===== src/rtl/spell_loader_pkg.sv =====
// Shared types and constants for the spell core boot loader.
// The optional checksum output is enabled with SPELL_LOADER_CHECKSUM_EN.
package spell_loader_pkg;

  typedef enum logic [2:0] {
    ST_IDLE   = 3'd0,
    ST_CMD    = 3'd1,
    ST_ADDR   = 3'd2,
    ST_DATA   = 3'd3,
    ST_WRITE  = 3'd4,
    ST_FINISH = 3'd5
  } state_t;

  localparam logic [7:0] READ_CMD_DEFAULT = 8'h03;

  localparam int CMD_BITS  = 8;
  localparam int ADDR_BITS = 24;
  localparam int DATA_BITS = 8;

  // Widest field the shifter ever sends, and the width of its bit counter.
  localparam int SHIFT_W = 24;
  localparam int CNT_W   = 5;

endpackage


===== src/rtl/spell_spi_shifter.sv =====
// SPI mode 0 bit engine: SCK divider plus a left-aligned transmit shift
// register of up to 24 bits and an 8-bit receive shift register.
// A load starts a frame of 'width' bits; each bit is CLK_DIV cycles with SCK
// low followed by CLK_DIV cycles with SCK high. MISO is captured on the edge
// that raises SCK, MOSI advances on the edge that lowers it.
module spell_spi_shifter
  import spell_loader_pkg::*;
#(
  parameter int CLK_DIV = 2
) (
  input  logic               clock,
  input  logic               reset,
  input  logic               load,
  input  logic [CNT_W-1:0]   width,
  input  logic [SHIFT_W-1:0] tx_data,
  input  logic               miso,
  output logic               sck,
  output logic               mosi,
  output logic [7:0]         rx_byte,
  output logic               active,
  output logic               bit_done,
  output logic               byte_done
);

  localparam int DW = (CLK_DIV > 1) ? $clog2(CLK_DIV) : 1;
  localparam logic [DW-1:0] DIV_LAST = DW'(CLK_DIV - 1);

  logic               active_reg;
  logic               sck_reg;
  logic [DW-1:0]      div_reg;
  logic [CNT_W-1:0]   bits_reg;
  logic [SHIFT_W-1:0] tx_reg;
  logic [7:0]         rx_reg;
  logic               phase_end;

  assign phase_end = active_reg && (div_reg == DIV_LAST);
  assign bit_done  = phase_end && sck_reg;
  assign byte_done = bit_done && (bits_reg == CNT_W'(1));

  assign sck     = sck_reg;
  assign mosi    = active_reg & tx_reg[SHIFT_W-1];
  assign rx_byte = rx_reg;
  assign active  = active_reg;

  // Divider, SCK phase and both shift registers; a load overrides the frame end.
  always_ff @(posedge clock or posedge reset) begin
    if (reset) begin
      active_reg <= 1'b0;
      sck_reg    <= 1'b0;
      div_reg    <= '0;
      bits_reg   <= '0;
      tx_reg     <= '0;
      rx_reg     <= '0;
    end else if (load) begin
      active_reg <= 1'b1;
      sck_reg    <= 1'b0;
      div_reg    <= '0;
      bits_reg   <= width;
      tx_reg     <= tx_data;
    end else if (active_reg) begin
      if (phase_end) begin
        div_reg <= '0;
        if (!sck_reg) begin
          sck_reg <= 1'b1;
          rx_reg  <= {rx_reg[6:0], miso};
        end else begin
          sck_reg  <= 1'b0;
          tx_reg   <= {tx_reg[SHIFT_W-2:0], 1'b0};
          bits_reg <= bits_reg - CNT_W'(1);
          if (bits_reg == CNT_W'(1)) begin
            active_reg <= 1'b0;
          end
        end
      end else begin
        div_reg <= div_reg + DW'(1);
      end
    end
  end

endmodule


===== src/rtl/spell_flash_loader.sv =====
// Boot sequencer: one SPI READ from flash, streaming 'length' bytes into the
// spell core program memory while holding the core in reset.
// Define SPELL_LOADER_CHECKSUM_EN to add an 8-bit sum of the loaded bytes.
module spell_flash_loader
  import spell_loader_pkg::*;
#(
  parameter int         MEM_AW   = 8,
  parameter int         CLK_DIV  = 2,
  parameter logic [7:0] READ_CMD = READ_CMD_DEFAULT
) (
  input  logic              clock,
  input  logic              reset,
  input  logic              start,
  input  logic [23:0]       flash_base,
  input  logic [MEM_AW:0]   length,
  output logic              spi_csb,
  output logic              spi_sck,
  output logic              spi_mosi,
  input  logic              spi_miso,
  output logic              mem_we,
  output logic [MEM_AW-1:0] mem_addr,
  output logic [7:0]        mem_wdata,
  output logic              busy,
  output logic              done,
  output logic              core_hold
`ifdef SPELL_LOADER_CHECKSUM_EN
  ,
  output logic [7:0]        checksum
`endif
);

  localparam logic [MEM_AW:0] MAX_LEN = {1'b1, {MEM_AW{1'b0}}};

  state_t             state;
  state_t             state_next;
  logic [23:0]        base_reg;
  logic [MEM_AW:0]    len_reg;
  logic [MEM_AW:0]    index_reg;
  logic [MEM_AW:0]    index_inc;
  logic [MEM_AW:0]    len_clamp;
  logic               done_reg;
  logic               hold_reg;
  logic               accept;
  logic               last_byte;

  logic               sh_load;
  logic [CNT_W-1:0]   sh_width;
  logic [SHIFT_W-1:0] sh_tx;
  logic               sh_active;
  logic               sh_bit_done;
  logic               sh_byte_done;
  logic               frame_end;
  logic [7:0]         sh_rx;

  assign accept    = (state == ST_IDLE) && start;
  assign index_inc = index_reg + 1'b1;
  assign last_byte = (index_inc == len_reg);
  assign len_clamp = (length > MAX_LEN) ? MAX_LEN : length;
  // A frame has finished on the falling SCK edge of its final bit.
  assign frame_end = sh_bit_done & sh_byte_done;

  spell_spi_shifter #(
    .CLK_DIV (CLK_DIV)
  ) u_shifter (
    .clock     (clock),
    .reset     (reset),
    .load      (sh_load),
    .width     (sh_width),
    .tx_data   (sh_tx),
    .miso      (spi_miso),
    .sck       (spi_sck),
    .mosi      (spi_mosi),
    .rx_byte   (sh_rx),
    .active    (sh_active),
    .bit_done  (sh_bit_done),
    .byte_done (sh_byte_done)
  );

  // State register.
  always_ff @(posedge clock or posedge reset) begin
    if (reset) begin
      state <= ST_IDLE;
    end else begin
      state <= state_next;
    end
  end

  // Next-state logic: each SPI phase advances when its frame completes.
  always_comb begin
    state_next = state;
    case (state)
      ST_IDLE:   if (start) state_next = (length == '0) ? ST_FINISH : ST_CMD;
      ST_CMD:    if (frame_end) state_next = ST_ADDR;
      ST_ADDR:   if (frame_end) state_next = ST_DATA;
      ST_DATA:   if (frame_end) state_next = ST_WRITE;
      ST_WRITE:  state_next = last_byte ? ST_FINISH : ST_DATA;
      ST_FINISH: state_next = ST_IDLE;
      default:   state_next = ST_IDLE;
    endcase
  end

  // Outputs and shifter loads. The first CMD cycle only loads the opcode;
  // later frames are loaded on the edge the previous one ends so no SCK
  // cycles are lost between command, address and data bytes.
  always_comb begin
    spi_csb  = 1'b1;
    busy     = 1'b1;
    mem_we   = 1'b0;
    sh_load  = 1'b0;
    sh_width = CNT_W'(DATA_BITS);
    sh_tx    = '0;
    case (state)
      ST_IDLE: busy = 1'b0;
      ST_CMD: begin
        spi_csb = 1'b0;
        if (!sh_active) begin
          sh_load  = 1'b1;
          sh_width = CNT_W'(CMD_BITS);
          sh_tx    = {READ_CMD, {(SHIFT_W-CMD_BITS){1'b0}}};
        end else if (frame_end) begin
          sh_load  = 1'b1;
          sh_width = CNT_W'(ADDR_BITS);
          sh_tx    = base_reg;
        end
      end
      ST_ADDR: begin
        spi_csb = 1'b0;
        sh_load = frame_end;
      end
      ST_DATA: spi_csb = 1'b0;
      ST_WRITE: begin
        spi_csb = 1'b0;
        mem_we  = 1'b1;
        sh_load = !last_byte;
      end
      ST_FINISH: spi_csb = 1'b1;
      default: busy = 1'b0;
    endcase
  end

  // Request latch, byte index, completion pulse and core hold.
  always_ff @(posedge clock or posedge reset) begin
    if (reset) begin
      base_reg  <= '0;
      len_reg   <= '0;
      index_reg <= '0;
      done_reg  <= 1'b0;
      hold_reg  <= 1'b1;
    end else begin
      done_reg <= (state == ST_FINISH);
      if (accept) begin
        base_reg <= flash_base;
        len_reg  <= len_clamp;
        hold_reg <= 1'b1;
      end
      if (state == ST_WRITE) begin
        index_reg <= index_inc;
      end
      if (state == ST_FINISH) begin
        index_reg <= '0;
        hold_reg  <= 1'b0;
      end
    end
  end

  assign mem_addr  = index_reg[MEM_AW-1:0];
  assign mem_wdata = sh_rx;
  assign done      = done_reg;
  assign core_hold = hold_reg;

`ifdef SPELL_LOADER_CHECKSUM_EN
  logic [7:0] sum_reg;

  // Running modulo-256 sum of written bytes, restarted by each accepted start.
  always_ff @(posedge clock or posedge reset) begin
    if (reset) begin
      sum_reg <= '0;
    end else if (accept) begin
      sum_reg <= '0;
    end else if (state == ST_WRITE) begin
      sum_reg <= sum_reg + sh_rx;
    end
  end

  assign checksum = sum_reg;
`endif

endmodule


===== config.mk =====
export PLATFORM = ihp-sg13g2
export DESIGN_NAME = spell_flash_loader
export DESIGN_NICKNAME = d
export VERILOG_FILES = /design/src/rtl/spell_loader_pkg.sv /design/src/rtl/spell_spi_shifter.sv /design/src/rtl/spell_flash_loader.sv
export SDC_FILE = /design/constraint.sdc
export NUM_CORES = 1
export LEC_CHECK = 0
export BUFFER_PORTS_ARGS = -buffer_cell sg13g2_buf_2
export CORE_MARGIN = 22
export CORE_UTILIZATION = 40
export CTS_BUF_LIST = sg13g2_buf_4
export CTS_CLUSTER_DIAMETER = 40
export DETAILED_ROUTE_END_ITERATION = 8
export GPL_TIMING_DRIVEN = 1
export HOLD_SLACK_MARGIN = 0.05
export PLACE_DENSITY = 0.59
export SLEW_MARGIN = 20
export SYNTH_ARGS = -nofsm -noshare
export SYNTH_HDL_FRONTEND = slang
export SYNTH_SLANG_ARGS = --single-unit

===== constraint.sdc =====
create_clock -name clock -period 3.4 [get_ports clock]
set_input_delay 0.68 -clock clock [delete_from_list [all_inputs] [get_ports clock]]
set_output_delay 0.68 -clock clock [all_outputs]
set_load 0.1 [all_outputs]

Yosys cells after proc, flatten, opt, wreduce, memory -nomap -nowiden
Cells that the tools add are included.
{"block": "word_totals", "regBits": 87, "latchBits": 0, "mem_bits_rw": 0, "romBits": 0, "input_bits": 37, "out_inout_bits": 23, "elab_cells": 93, "mem_count": 0}
{"block": "op_classes", "n_addsub": 3, "n_mul": 0, "div_mod_pow": 0, "n_lt_le_gt_ge": 1, "eq_ne": 11, "n_shift": 0, "n_mux": 44, "n_bitwise": 4, "n_reduce_logical": 18}
{"op": "$mux 24", "n": 7}
{"op": "$mux 5", "n": 7}
{"op": "$mux 9", "n": 3}
{"op": "$mux 1", "n": 19}
{"op": "$mux 3", "n": 6}
{"op": "$pmux 3 s5", "n": 1}
{"op": "$reduce_bool 2->1", "n": 5}
{"op": "$add 9x1->9 const B", "n": 1}
{"op": "$eq 9x9->1", "n": 1}
{"op": "$gt 9x9->1 const B", "n": 1}
{"op": "$logic_not 9->1", "n": 1}
{"op": "$ne 2x2->1 const B", "n": 4}
{"op": "$reduce_and 4->1", "n": 2}
{"op": "$eq 3x2->1 const B", "n": 2}
{"op": "$eq 3x3->1 const B", "n": 2}
{"op": "$eq 5x1->1 const B", "n": 1}
{"op": "$reduce_or 5->1", "n": 1}
{"op": "$sub 5x1->5 const B", "n": 1}
{"op": "$logic_and 1x1->1", "n": 4}
{"op": "$reduce_or 4->1", "n": 1}
{"op": "$eq 3x1->1 const B", "n": 1}
{"op": "$logic_not 3->1", "n": 1}
{"op": "$pmux 1 s3", "n": 1}
{"op": "$reduce_and 3->1", "n": 1}
{"op": "5 further kinds", "n": 7}

Logic depth before layout (Yosys ltp)
Gate-level depths: netlist (run 1).
{"block": "depth", "ltp_word": 9, "mapped_depth": 10, "ltp_nobuf": 7}

Modules after synthesis
From an unflattened synthesis (run 1), not the netlist that was laid out.
{"block": "hier_totals", "cells_unflattened": 407, "area_unflattened_um2": 8061.3}
{"module": "spell_flash_loader", "instances": 1, "cells_each": 259, "area_each_um2": 4508.7, "seq_area_each_um2": 2302.5}
{"module": "spell_spi_shifter", "instances": 1, "cells_each": 148, "area_each_um2": 3552.6, "seq_area_each_um2": 1959.6}

Worst setup path after synthesis (run 1)
No wires, ideal clock.
{"block": "synth_timing", "path_type": "register -> register", "start": "reg state[1]", "end": "reg u_shifter.rx_reg[0] (netlist: u_shifter.rx_byte[0])", "setup_ns": 0.126, "arrival_time_ns": 1.874, "required_ns": 3.274, "setup_slack_ns": 1.399, "stages_incl_launch_ff": 9, "path_buffers": 2, "synth_period_minus_slack_ns": 2.001, "path_cell_list": "dfrbpq_1 -> buf_4 -> nand2b_1 -> buf_2 -> nor2_1 -> nor2b_1 -> a22oi_1 -> nand2_2 -> mux2_1"}
{"block": "synth_between", "elab_chain_len": 4, "elab_cells_between_ends": 6, "classes_between": "eq/ne: 3; mux: 1; bitwise: 1; reduce/logical: 1"}
{"element": "start: declaration", "line": "spell_flash_loader.sv:34", "source": "state_t state;"}
{"element": "start signal: assignment", "line": "spell_flash_loader.sv:84", "source": "state <= state_next;"}
{"element": "$eq 3x3->1 (tied with other cells)", "line": "spell_flash_loader.sv:112", "source": "case (state)"}
{"element": "$pmux 1 s3 *", "line": "spell_flash_loader.sv:112"}
{"element": "$not 1->1 (no source line) *"}
{"element": "$reduce_and 4->1 (no source line) *"}
{"element": "end signal: assignment", "line": "spell_spi_shifter.sv:65", "source": "rx_reg <= {rx_reg[6:0], miso};"}
{"element": "end: declaration", "line": "spell_spi_shifter.sv:33", "source": "logic [7:0] rx_reg;"}
Mark *: on every way between the ends. The rest lies on a longest branch, timed or not.
A chain may end at the register's enable or synchronous reset.

Worst setup path in the final report (run 1)
{"block": "layout_timing", "start": "reg index_reg[0]", "end": "reg u_shifter.tx_reg[8]"}
{"block": "layout_between", "elab_chain_len": 6, "elab_cells_between_ends": 9, "classes_between": "add/sub: 1; eq/ne: 1; mux: 2; reduce/logical: 5"}
{"element": "start: declaration", "line": "spell_flash_loader.sv:38", "source": "logic [MEM_AW:0] index_reg;"}
{"element": "start signal: assignment", "line": "spell_flash_loader.sv:157", "source": "index_reg <= index_inc;"}
{"element": "$add 9x1->9 *", "line": "spell_flash_loader.sv:56", "source": "assign index_inc = index_reg + 1'b1;"}
{"element": "$eq 9x9->1 *", "line": "spell_flash_loader.sv:57", "source": "assign last_byte = (index_inc == len_reg);"}
{"element": "$logic_not 1->1 *", "line": "spell_flash_loader.sv:134", "source": "sh_load = !last_byte;"}
{"element": "$pmux 1 s3 *", "line": "spell_flash_loader.sv:112"}
{"element": "$reduce_bool 2->1 (no source line)"}
{"element": "$reduce_and 3->1 (no source line)"}
{"element": "end signal: assignment", "line": "spell_spi_shifter.sv:59", "source": "tx_reg <= tx_data;"}
{"element": "end signal: assignment", "line": "spell_spi_shifter.sv:68", "source": "tx_reg <= {tx_reg[SHIFT_W-2:0], 1'b0};"}
{"element": "end: declaration", "line": "spell_spi_shifter.sv:32", "source": "logic [SHIFT_W-1:0] tx_reg;"}
Marked as above.

==> results of run 1 <==
==> final timing paths <==
kind,cells past startpoint,endpoint,slack [ns]
min reg2reg,2,u_shifter.tx_reg[14],0.29
max in group asynchronous,5,u_shifter.tx_reg[20],1.89
max,10,u_shifter.tx_reg[8],1.25
max reg2reg,10,u_shifter.tx_reg[8],1.25
min,2,u_shifter.tx_reg[14],0.29
min in group asynchronous,2,u_shifter.bits_reg[4],0.72
==> power groups by stage <==
stage	Combinational (mW)	Clock (mW)	Sequential (mW)
2_1_floorplan	0.0145	0	1.41
3_3_place_gp	0.0570	0	1.39
3_5_place_dp	0.0576	0	1.39
4_1_cts	0.0577	0.445	1.37
5_1_grt	0.0611	0.485	1.37
6_report	0.0565	0.431	1.37
==> layout by cell type, fill, tap and decap left out <==
master,n
or4_1,1
inv_1,42
nor3_1,11
xnor2_1,5
and4_1,1
mux2_1,34
nor2b_1,6
nand4_1,1
nor4_1,3
dfrbpq_1,87
and2_1,10
buf_1,42
buf_2,59
and4_2,1
nand2_1,47
nor3_2,1
a21oi_1,17
xor2_1,10
nor2_1,11
a221oi_1,4
or2_1,2
a22oi_1,25
buf_4,17
nand2b_1,15
nand3_1,7
a21o_1,3
o21ai_1,49
nor4_2,1
nand2_2,2
nand3b_1,3
or3_1,1
==> layout make-up <==
type / instances / area [um^2] / area share [%]
clock buffers: 17 / 247 / 2.92
clock inverters: 9 / 49.0 / 0.579
inverters: 33 / 180 / 2.12
multi-input cells: 271 / 2880 / 34.1
flip-flops and latches: 87 / 4260 / 50.4
repair buffers: 101 / 840 / 9.93
==> metal layers <==
metal | GRT usage, % | vias up | wire (um)
Metal5 | 0 | - | 7
Metal4 | 0.0543 | 2 | 177
Metal3 | 8.92 | 41 | 5940
Metal2 | 13.5 | 1439 | 6920
Metal1 | - | 1684 | -
==> worst min-delay path, cell delays in order (launching register included) <==
cell and delay (ns):
dfrbpq_1 0.18, nand2_1 0.04, a22oi_1 0.04
==> through the flow <==
step	hold WS [ns]	power, mW	std cells	instance area (um^2)	setup slack (ns)
after CTS	0.294	1.87	518	8460	1.18
final	0.291	1.86	518	8460	1.25
after floorplan	0.262	1.42	422	7630	1.01
after detailed placement	0.282	1.45	492	8170	1.22
after global placement	0.274	1.44	492	8170	1.32
after global routing	0.309	1.91	518	8460	1.01
==> cell families (layout without fill, tap and decap cells) <==
kind of cell | after synthesis | count (layout) | synth area share [%]
buffers and inverters | 64 | 160 | 6.37
and+or+nand+nor | 124 | 124 | 14.2
AOI/OAI and AO/OA | 98 | 98 | 12.7
muxes | 34 | 34 | 8.08
xor gates and xnor gates | 15 | 15 | 2.85
DFF | 87 | 87 | 55.8
==> results by group, run 1 <==
Outcome
  • Outcome: complete, but fails checks
  • Failing checks: fanout limit

Final layout
  • Nets: approximately 550
  • ANT cells: 0
  • Area delta synth->final: 10.9%
  • Layout cell share with drive strength beyond 1: about 16%
  • Filler cells: approximately 1.1k
  • Layout Utilization: between 40 and 50%

Timing
  • Final Skew: roughly 0.0080 ns
  • Fmax achieved: between 400 and 500 MHz
  • Final-report setup violation count: 0
  • Hold Violations, Final: 0
  • Final worst-path cycle share: a little over three fifths
  • Slew headroom: about four fifths
  • Worst Tran Pin Value: 0.465 ns
  • Pins over their fanout limit: 1
  • Setup tns final: 0 ns
  • Slew Limit Fails: 0
  • Unrepaired setup endpoints after global routing: no
  • Fin crit period: 2.15 ns

Clock tree
  • CTS tree: built
  • Clock root cell: buf_4
  • Hold_buf cts: 0
  • CTS resizes: 0
  • # clock sinks: just under 90
  • Clk pin slew, worst setup/hold paths: around 0.050 ns
  • Post-CTS setup buffer count: 0
  • Clock latency on the worst-skew pair: 0.29 ns
  • Number of CTS-inserted buffers: 17
  • Clk buf depth: 2
  • H-tree Lvls: 4

Synth
  • Synthesis-stage register bit count: between 80 and 90
  • Mapped Avg Cell Area: about 18 um^2
  • Cell type with the largest total area after synthesis: dfrbpq_1
  • Gate count after technology mapping: about 420
  • Synth warnings: 1
  • Mapped Nets: between 400 and 500
  • Largest cells by area after synthesis: dfrbpq_1, mux2_1, o21ai_1, nand2_1, a22oi_1
  • Most common cell in the netlist: dfrbpq_1
  • Most frequent cells after synthesis: dfrbpq_1, o21ai_1, nand2_1
  • Top-area cell type share of the netlist area: 55.8%
  • Synth unique cells: 32
  • Main flop type after synthesis: dfrbpq_1
  • Sequential area share after synthesis: between 50% and 60%
  • Synthesized cell area: approximately 7600 um^2

Critical path
  • Crit path DAT: approximately 2.3 ns
  • Crit path from: index_reg[0]
  • CP max FO: 8
  • Critical path, cell by cell: buf_1, and4_2, nand2_2, xnor2_1, or3_1, a221oi_1, buf_1, buf_1, o21ai_1, a22oi_1
  • Crit-path slowest cell: a221oi_1
  • CP Buf/Inv Count: 3
  • Endpoint class of the critical path: flip-flop
  • Reg-to-reg startpoint: index_reg[0]
  • Cell family with most CP delay: compound AO/OA/AOI/OAI gates
  • Critical Path Source Type: flip-flop
  • CP peak stage delay: roughly 0.43 ns
  • Crit Path Category: flip-flop to flip-flop
  • Critical path required time: 3.56 ns
  • Most common cell on crit path: buf_1

Drt
  • Antenna-violating nets left: 0
  • Initial drt markers: between 150 and 200
  • Residual DRC count: 0
  • Post-DR vias/cell: between 6 and 7
  • Final wirelength: approximately 13 mm
  • Wire per inst: 25.2 um
  • Via count: approximately 3.2k
  • DR pass1 iterations: 4

Worst hold path
  • Tightest Hold Check Type: flip-flop to flip-flop
  • Hold Crit Start: base_reg[14]

Floorplanning
  • Initial core utilization: between 40% and 50%
  • Core ar.: 18700 um^2
  • Num tapcells: 0
  • Num rows: 36
  • DIE AREA: between 30000 and 40000 um^2
  • Die Y: about 180 um
  • Die width: around 180 um
  • Io pins: 60

Pwr
  • Switch Pwr: between 0.2 and 0.3 mW
  • Sequential power share: about three quarters
  • Clock power frac: a little under a quarter
  • Combinational Power Share: under 10%
  • LEAKAGE: about 680 nW
  • Net Sw Frac: 15.0%
  • Peak supply drop: ~3.1 mV
  • P_int: around 1.6 mW
  • Power Dens Cells: about 220 nW/um^2

Placed design
  • Port Buffers: 59
  • Dpl hpwl: ~9.9 mm
  • Routability cong.: slightly above 0.5

Global routing
  • Total gr overflow: 0
  • Global-route wire length before repair: 21.0 mm
  • Initial antenna violation count: 0
  • GR Util All Layers: 5.49%
  • Largest net degree at the start of global routing: 17
  • Vias in the first global route: roughly 3.3k

Run
  • Max Cap Viol: 0
Note: power is estimated with default switching activity, not from simulation.
==> inputs of run 2 (changes only) <==
Settings changed: ABC_AREA from default to 1, PLACE_DENSITY 0.59 to 0.61.
Clock period 3.4 ns to 1.95 ns, I/O delays scaled along.
==> results by group, run 2 <==
Pwr
  • Final Power: about 6.5 mW
  • Peak supply drop: 7.54 mV
  • Power Dens Cells: slightly above 700 nW/um^2
  • LEAKAGE: approximately 700 nW

Worst hold path
  • Hold Path Cell Cnt: 3
  • Tightest Hold Check Type: primary input to flip-flop
  • Hold Crit Start: spi_miso

Outcome
  • Outcome: complete, but fails checks
  • Failing checks: fanout limit

Drt
  • Wire per inst: 22.4 um
  • Metal2 WL: around 7.5 mm
  • Antenna-violating nets left: 0
  • Via count: 3470
  • Initial drt markers: 125
  • Final wirelength: between 10 and 15 mm
  • Residual DRC count: 0
  • Metal3 wire len: between 6 and 7 mm
  • Post-DR vias/cell: 5.61
  • Highest routed layer: Metal5
  • DR pass1 iterations: 4
  • Metal4 WL post-DR: between 200 and 250 um

Timing
  • Fin crit period: roughly 1.8 ns
  • Pins over their fanout limit: 1
  • Final-report setup violation count: 0
  • Final worst-path cycle share: a little over nine tenths
  • Hold Violations, Final: 0
  • Fmax achieved: 541 MHz
  • Slew Limit Fails: 0
  • Setup tns final: 0 ns
  • Slew headroom: 90.1%
  • Worst Tran Pin Value: roughly 0.25 ns
  • Final Skew: approximately 0.0074 ns

Critical path
  • CP max FO: 7
  • Crit path from: index_reg[0]
  • Critical Path Source Type: flip-flop
  • CP Buf/Inv Count: 5
  • CP peak stage delay: 0.22 ns
  • Most common cell on crit path: nand3_1
  • Reg2reg path depth: 17
  • Critical path required time: 2.13 ns
  • Critical path, cell by cell: nand2_2, nor3_2, nand3_1, buf_2, nor2b_2, buf_1, nand3_1, nand3_1, nand2_1, nand3_1, buf_1, a21oi_2, o21ai_1, buf_4, buf_1, nand2_1, nand2_1
  • Critical path depth: 17
  • Crit Path Category: flip-flop to flip-flop
  • Cell family with most CP delay: simple AND/OR/NAND/NOR gates
  • Crit-path slowest cell: dfrbpq_2
  • Endpoint class of the critical path: flip-flop
  • Reg-to-reg startpoint: index_reg[0]
  • Crit path DAT: around 2 ns

Synth
  • Main flop type after synthesis: dfrbpq_1
  • Synthesized cell area: approximately 8000 um^2
  • Synthesis-stage register bit count: 87
  • Cell type with the largest total area after synthesis: dfrbpq_1
  • Post-synthesis mux area share: about 5.5%
  • Gate count after technology mapping: between 500 and 600
  • Post-synthesis simple-gate area fraction: between 20% and 30%
  • Mapped Nets: roughly 540
  • Largest cells by area after synthesis: dfrbpq_1, nand2_1, mux2_1, nand3_1, o21ai_1
  • Compound-Gate Fraction of Synth Area: under 10%
  • Synth unique cells: 27
  • Synth warnings: 1
  • Top-area cell type share of the netlist area: a little over half
  • Sequential area share after synthesis: a little over half
  • Most common cell in the netlist: nand2_1
  • Largest family of logic cells by synthesized area: simple AND/OR/NAND/NOR gates
  • Most frequent cells after synthesis: nand2_1, dfrbpq_1, nand3_1
  • Mapped Avg Cell Area: roughly 16 um^2
  • XOR/XNOR Fraction of Synth Area: around 1.6%

Final layout
  • ANT cells: 0
  • Nets: 649
  • Most common cell after layout, fill and taps aside: nand2_1
  • Most frequent cells in the layout: nand2_1, dfrbpq_1, buf_2, buf_1, inv_1
  • Layout cell share with drive strength beyond 1: about a fifth
  • Area delta synth->final: 13.1%

Floorplanning
  • Die Y: approximately 190 um
  • Die width: between 150 and 200 um
  • Num tapcells: 0
  • DIE AREA: around 34000 um^2
  • Core ar.: approximately 20000 um^2
  • Num rows: 37
  • Initial core utilization: about two fifths
  • Io pins: 60

Clock tree
  • Clock root cell: buf_4
  • H-tree Lvls: 4
  • Clk buf depth: 2
  • Clk pin slew, worst setup/hold paths: around 0.05 ns
  • Clock latency on the worst-skew pair: between 0.2 and 0.3 ns
  • # clock sinks: 87
  • Number of CTS-inserted buffers: 17
  • Hold_buf cts: 0
  • CTS tree: built

Placed design
  • Dpl hpwl: roughly 11 mm
  • Routability cong.: ~0.5
  • Port Buffers: slightly below 60

Global routing
  • Global-route wire length before repair: 22.2 mm
  • Initial antenna violation count: 0
  • GR Util All Layers: around 5.7%
  • Total gr overflow: 0
  • Vias in the first global route: between 3k and 4k
  • Largest net degree at the start of global routing: 17

Run
  • Max Cap Viol: 0
-- run 2: cell count changes after synthesis, sizes merged, moves of 10 or more --
cell	change
nand2	+150
nand3	+30
and2	-10
nand4	+11
mux2	-10
o21ai	-25
a22oi	-23
nand2b	-11
-- run 2: metal layers --
metal | vias up | track usage [%]
Metal1 | 1902 | -
Metal2 | 1525 | 14.1
Metal3 | 41 | 9.11
Metal4 | 2 | 0.0932
Metal5 | - | 0
-- run 2: cell families (layout without fill, tap and decap cells) --
family,Yosys count,in the layout
buf+inv,67,185
compound gates,37,37
flops,87,87
simple gates,277,277
xor+xnor,9,9
mux,24,24
-- run 2: power by group --
| group | switching, mW | internal [mW] |
|---|---|---|
| Clock | 0.392 | 0.332 |
| Combinational | 1.35 | 0.831 |
| Sequential | 0.275 | 3.35 |
| Total | 2.02 | 4.51 |
-- run 2: final cells by class --
| cell class | count | area, um^2 |
|---|---|---|
| Multi-Input combinational cell | 347 | 3150 |
| Fill cell | 1214 | 10700 |
| Clock inverter | 9 | 49.0 |
| Sequential cell | 87 | 4270 |
| Inverter | 35 | 192 |
| Timing Repair Buffer | 124 | 1100 |
| Clock buffer | 17 | 247 |
-- run 2: path summary, 6_finish.rpt --
check | end | slack (ns)
max in group asynchronous | u_shifter.rx_byte[7] | 1.08
min reg2reg | u_shifter.div_reg | 0.29
max reg2reg | u_shifter.tx_reg[21] | 0.10
min | u_shifter.rx_byte[0] | 0.27
min in group asynchronous | u_shifter.tx_reg[4] | 0.34
max | u_shifter.tx_reg[21] | 0.10
-- run 2: stage by stage --
stage | worst slack (ns) | cells | hold WS, ns | utilization, % | area (um^2)
5_1_grt | -0.0341 | 619 | 0.237 | 45.8 | 9010
6_report | 0.101 | 619 | 0.266 | 45.8 | 9010
3_5_place_dp | -0.0168 | 577 | 0.285 | 43.3 | 8510
3_3_place_gp | 0.120 | 577 | 0.282 | 43.3 | 8510
4_1_cts | 0.0166 | 605 | 0.248 | 44.9 | 8830
2_1_floorplan | 0.0745 | 501 | 0.266 | - | 7970
-- run 2: worst reg2reg max path: stages (launching register included) --
cell,delay (ns)
dfrbpq_2,0.22
nand2_2,0.08
nor3_2,0.15
nand3_1,0.12
buf_2,0.11
nor2b_2,0.08
buf_1,0.10
nand3_1,0.09
nand3_1,0.07
nand2_1,0.06
nand3_1,0.08
buf_1,0.10
a21oi_2,0.06
o21ai_1,0.05
buf_4,0.14
buf_1,0.12
nand2_1,0.07
nand2_1,0.04
-- run 2: repair_timing --
action	CTS	global route
setup endpoints to repair	22	41
setup buffers	2	14
pin swaps	2	4
gates resized for setup	2	16
==> inputs of run 3 (changes only) <==
Settings changed: CTS_BUF_LIST sg13g2_buf_4 to sg13g2_buf_8, PLACE_DENSITY 0.61 to 0.59.
Clock period 1.95 ns to 2.4 ns, I/O delays scaled along.
==> results by group, run 3 (synthesis results as in run 2) <==
Drt
  • Residual DRC count: 0
  • Wire per inst: roughly 24 um
  • Highest routed layer: Metal4
  • Metal3 wire len: 6.15 mm
  • Post-DR vias/cell: 5.67
  • Metal2 WL: between 7 and 8 mm
  • Initial drt markers: between 150 and 200
  • DR pass1 iterations: 4
  • Metal4 WL post-DR: around 150 um
  • Final wirelength: approximately 14 mm
  • Antenna-violating nets left: 0
  • Via count: 3381

Timing
  • Setup tns final: 0 ns
  • Slew headroom: ~84%
  • Final Skew: around 0.0090 ns
  • Hold slack: 0.287 ns
  • Final-report setup violation count: 0
  • Unrepaired setup endpoints after global routing: no
  • Pins over their fanout limit: 1
  • PnR worst setup slack: about 0.32 ns
  • Hold Violations, Final: 0
  • Fin crit period: 2.08 ns
  • Final worst-path cycle share: 86.8%
  • Slew Limit Fails: 0
  • Worst Tran Pin Value: 0.397 ns
  • Fmax achieved: 480 MHz

Final layout
  • Filler cells: ~1.2k
  • Layout cell share with drive strength beyond 1: 16.4%
  • Nets: between 600 and 700
  • Layout Utilization: 45.2%
  • Area delta synth->final: 11.6%
  • Most frequent cells in the layout: nand2_1, dfrbpq_1, buf_2, inv_1, buf_1
  • Finished Layout Cells: 596
  • Post-route cell area: approximately 8900 um^2
  • ANT cells: 0
  • Most common cell after layout, fill and taps aside: nand2_1

Floorplanning
  • Die Y: between 150 and 200 um
  • Die width: 185 um
  • Num tapcells: 0
  • Initial core utilization: about 40%
  • Core ar.: a little under 20000 um^2
  • Num rows: 37
  • Io pins: 60
  • DIE AREA: about 34000 um^2

Placed design
  • Routability cong.: a little under 0.5
  • Dpl cells: 570
  • Dpl hpwl: between 10 and 15 mm
  • Port Buffers: between 50 and 60
  • Placement Cell Area: roughly 8400 um^2
  • Post-Place Setup Slack: 0.340 ns

Clock tree
  • Number of CTS-inserted buffers: 17
  • Clock root cell: buf_8
  • Clock latency on the worst-skew pair: roughly 0.23 ns
  • H-tree Lvls: 4
  • Clk buf depth: 2
  • # clock sinks: between 80 and 90
  • CTS tree: built
  • CTS resizes: 0
  • Post-CTS setup buffer count: 0
  • Hold_buf cts: 0
  • Clk pin slew, worst setup/hold paths: roughly 0.030 ns

Worst hold path
  • Tightest Hold Check Type: flip-flop to flip-flop

Critical path
  • Critical Path Source Type: flip-flop
  • Most common cell on crit path: nand2_2
  • Critical path required time: between 2 and 3 ns
  • Endpoint class of the critical path: flip-flop
  • Crit Path Category: flip-flop to flip-flop
  • Crit-path slowest cell: dfrbpq_1
  • Crit path DAT: 2.19 ns
  • CP peak stage delay: around 0.26 ns
  • Critical path, cell by cell: nand2_2, nor3_2, nand3_1, nor2b_2, nand2_2, nand2_2, nand3_1, nand2_1, nand3_1, nand2_2, nand2_2, a21oi_2, buf_1, nand2_1, nand2_1
  • CP max FO: 8

Pwr
  • LEAKAGE: between 700 and 800 nW
  • Peak supply drop: around 8 mV
  • Power Dens Cells: between 600 and 700 nW/um^2
  • Final Power: approximately 5.5 mW

Global routing
  • Initial antenna violation count: 0
  • Vias in the first global route: 3581
  • Largest net degree at the start of global routing: 17
  • GR Util All Layers: ~5.9%
  • Total gr overflow: 0
  • Global-route wire length before repair: between 20 and 25 mm

Outcome
  • Outcome: complete, but fails checks
  • Failing checks: fanout limit

Run
  • Max Cap Viol: 0
-- run 3: worst max-delay path, delay by kind of cell (launching register included) --
| kind | cells | cell delay (ns) |
|---|---|---|
| simple gates | 13 | 1.25 |
| compound gates | 1 | 0.18 |
| buf+inv | 1 | 0.26 |
| flops | 1 | 0.26 |
-- run 3: worst paths after layout --
path	startpoint	endpoint	slack (ns)	depth (start not counted)
worst min-delay path	u_shifter.div_reg	u_shifter.div_reg	0.29	2
max in group asynchronous	reset	u_shifter.rx_byte[2]	1.25	4
worst max register to register	index_reg[0]	u_shifter.tx_reg[14]	0.32	15
min in group asynchronous	reset	base_reg[3]	0.60	2
worst min register to register	u_shifter.div_reg	u_shifter.div_reg	0.29	2
worst max-delay path	index_reg[0]	u_shifter.tx_reg[14]	0.32	15
-- run 3: final cells by class --
type | count | area [um^2] | area share (%)
multi-input combinational | 347 | 3140 | 35.3
inverter | 35 | 191 | 2.14
sequential | 87 | 4260 | 47.9
clock buffer | 17 | 401 | 4.51
timing repair buffer | 101 | 846 | 9.51
clock inverter | 9 | 49.0 | 0.551
-- run 3: per-layer routing --
metal / global-route usage (%) / vias up
Metal5: 0 / -
Metal4: 0 / 0
Metal3: 8.96 / 37
Metal2: 15.2 / 1486
Metal1: - / 1858
-- run 3: report_power, final --
| part | internal (mW) | switching, mW | total [mW] |
|---|---|---|---|
| Clock | 0.527 | 0.377 | 0.904 |
| Combinational | 0.559 | 1.06 | 1.62 |
| Sequential | 2.72 | 0.230 | 2.95 |
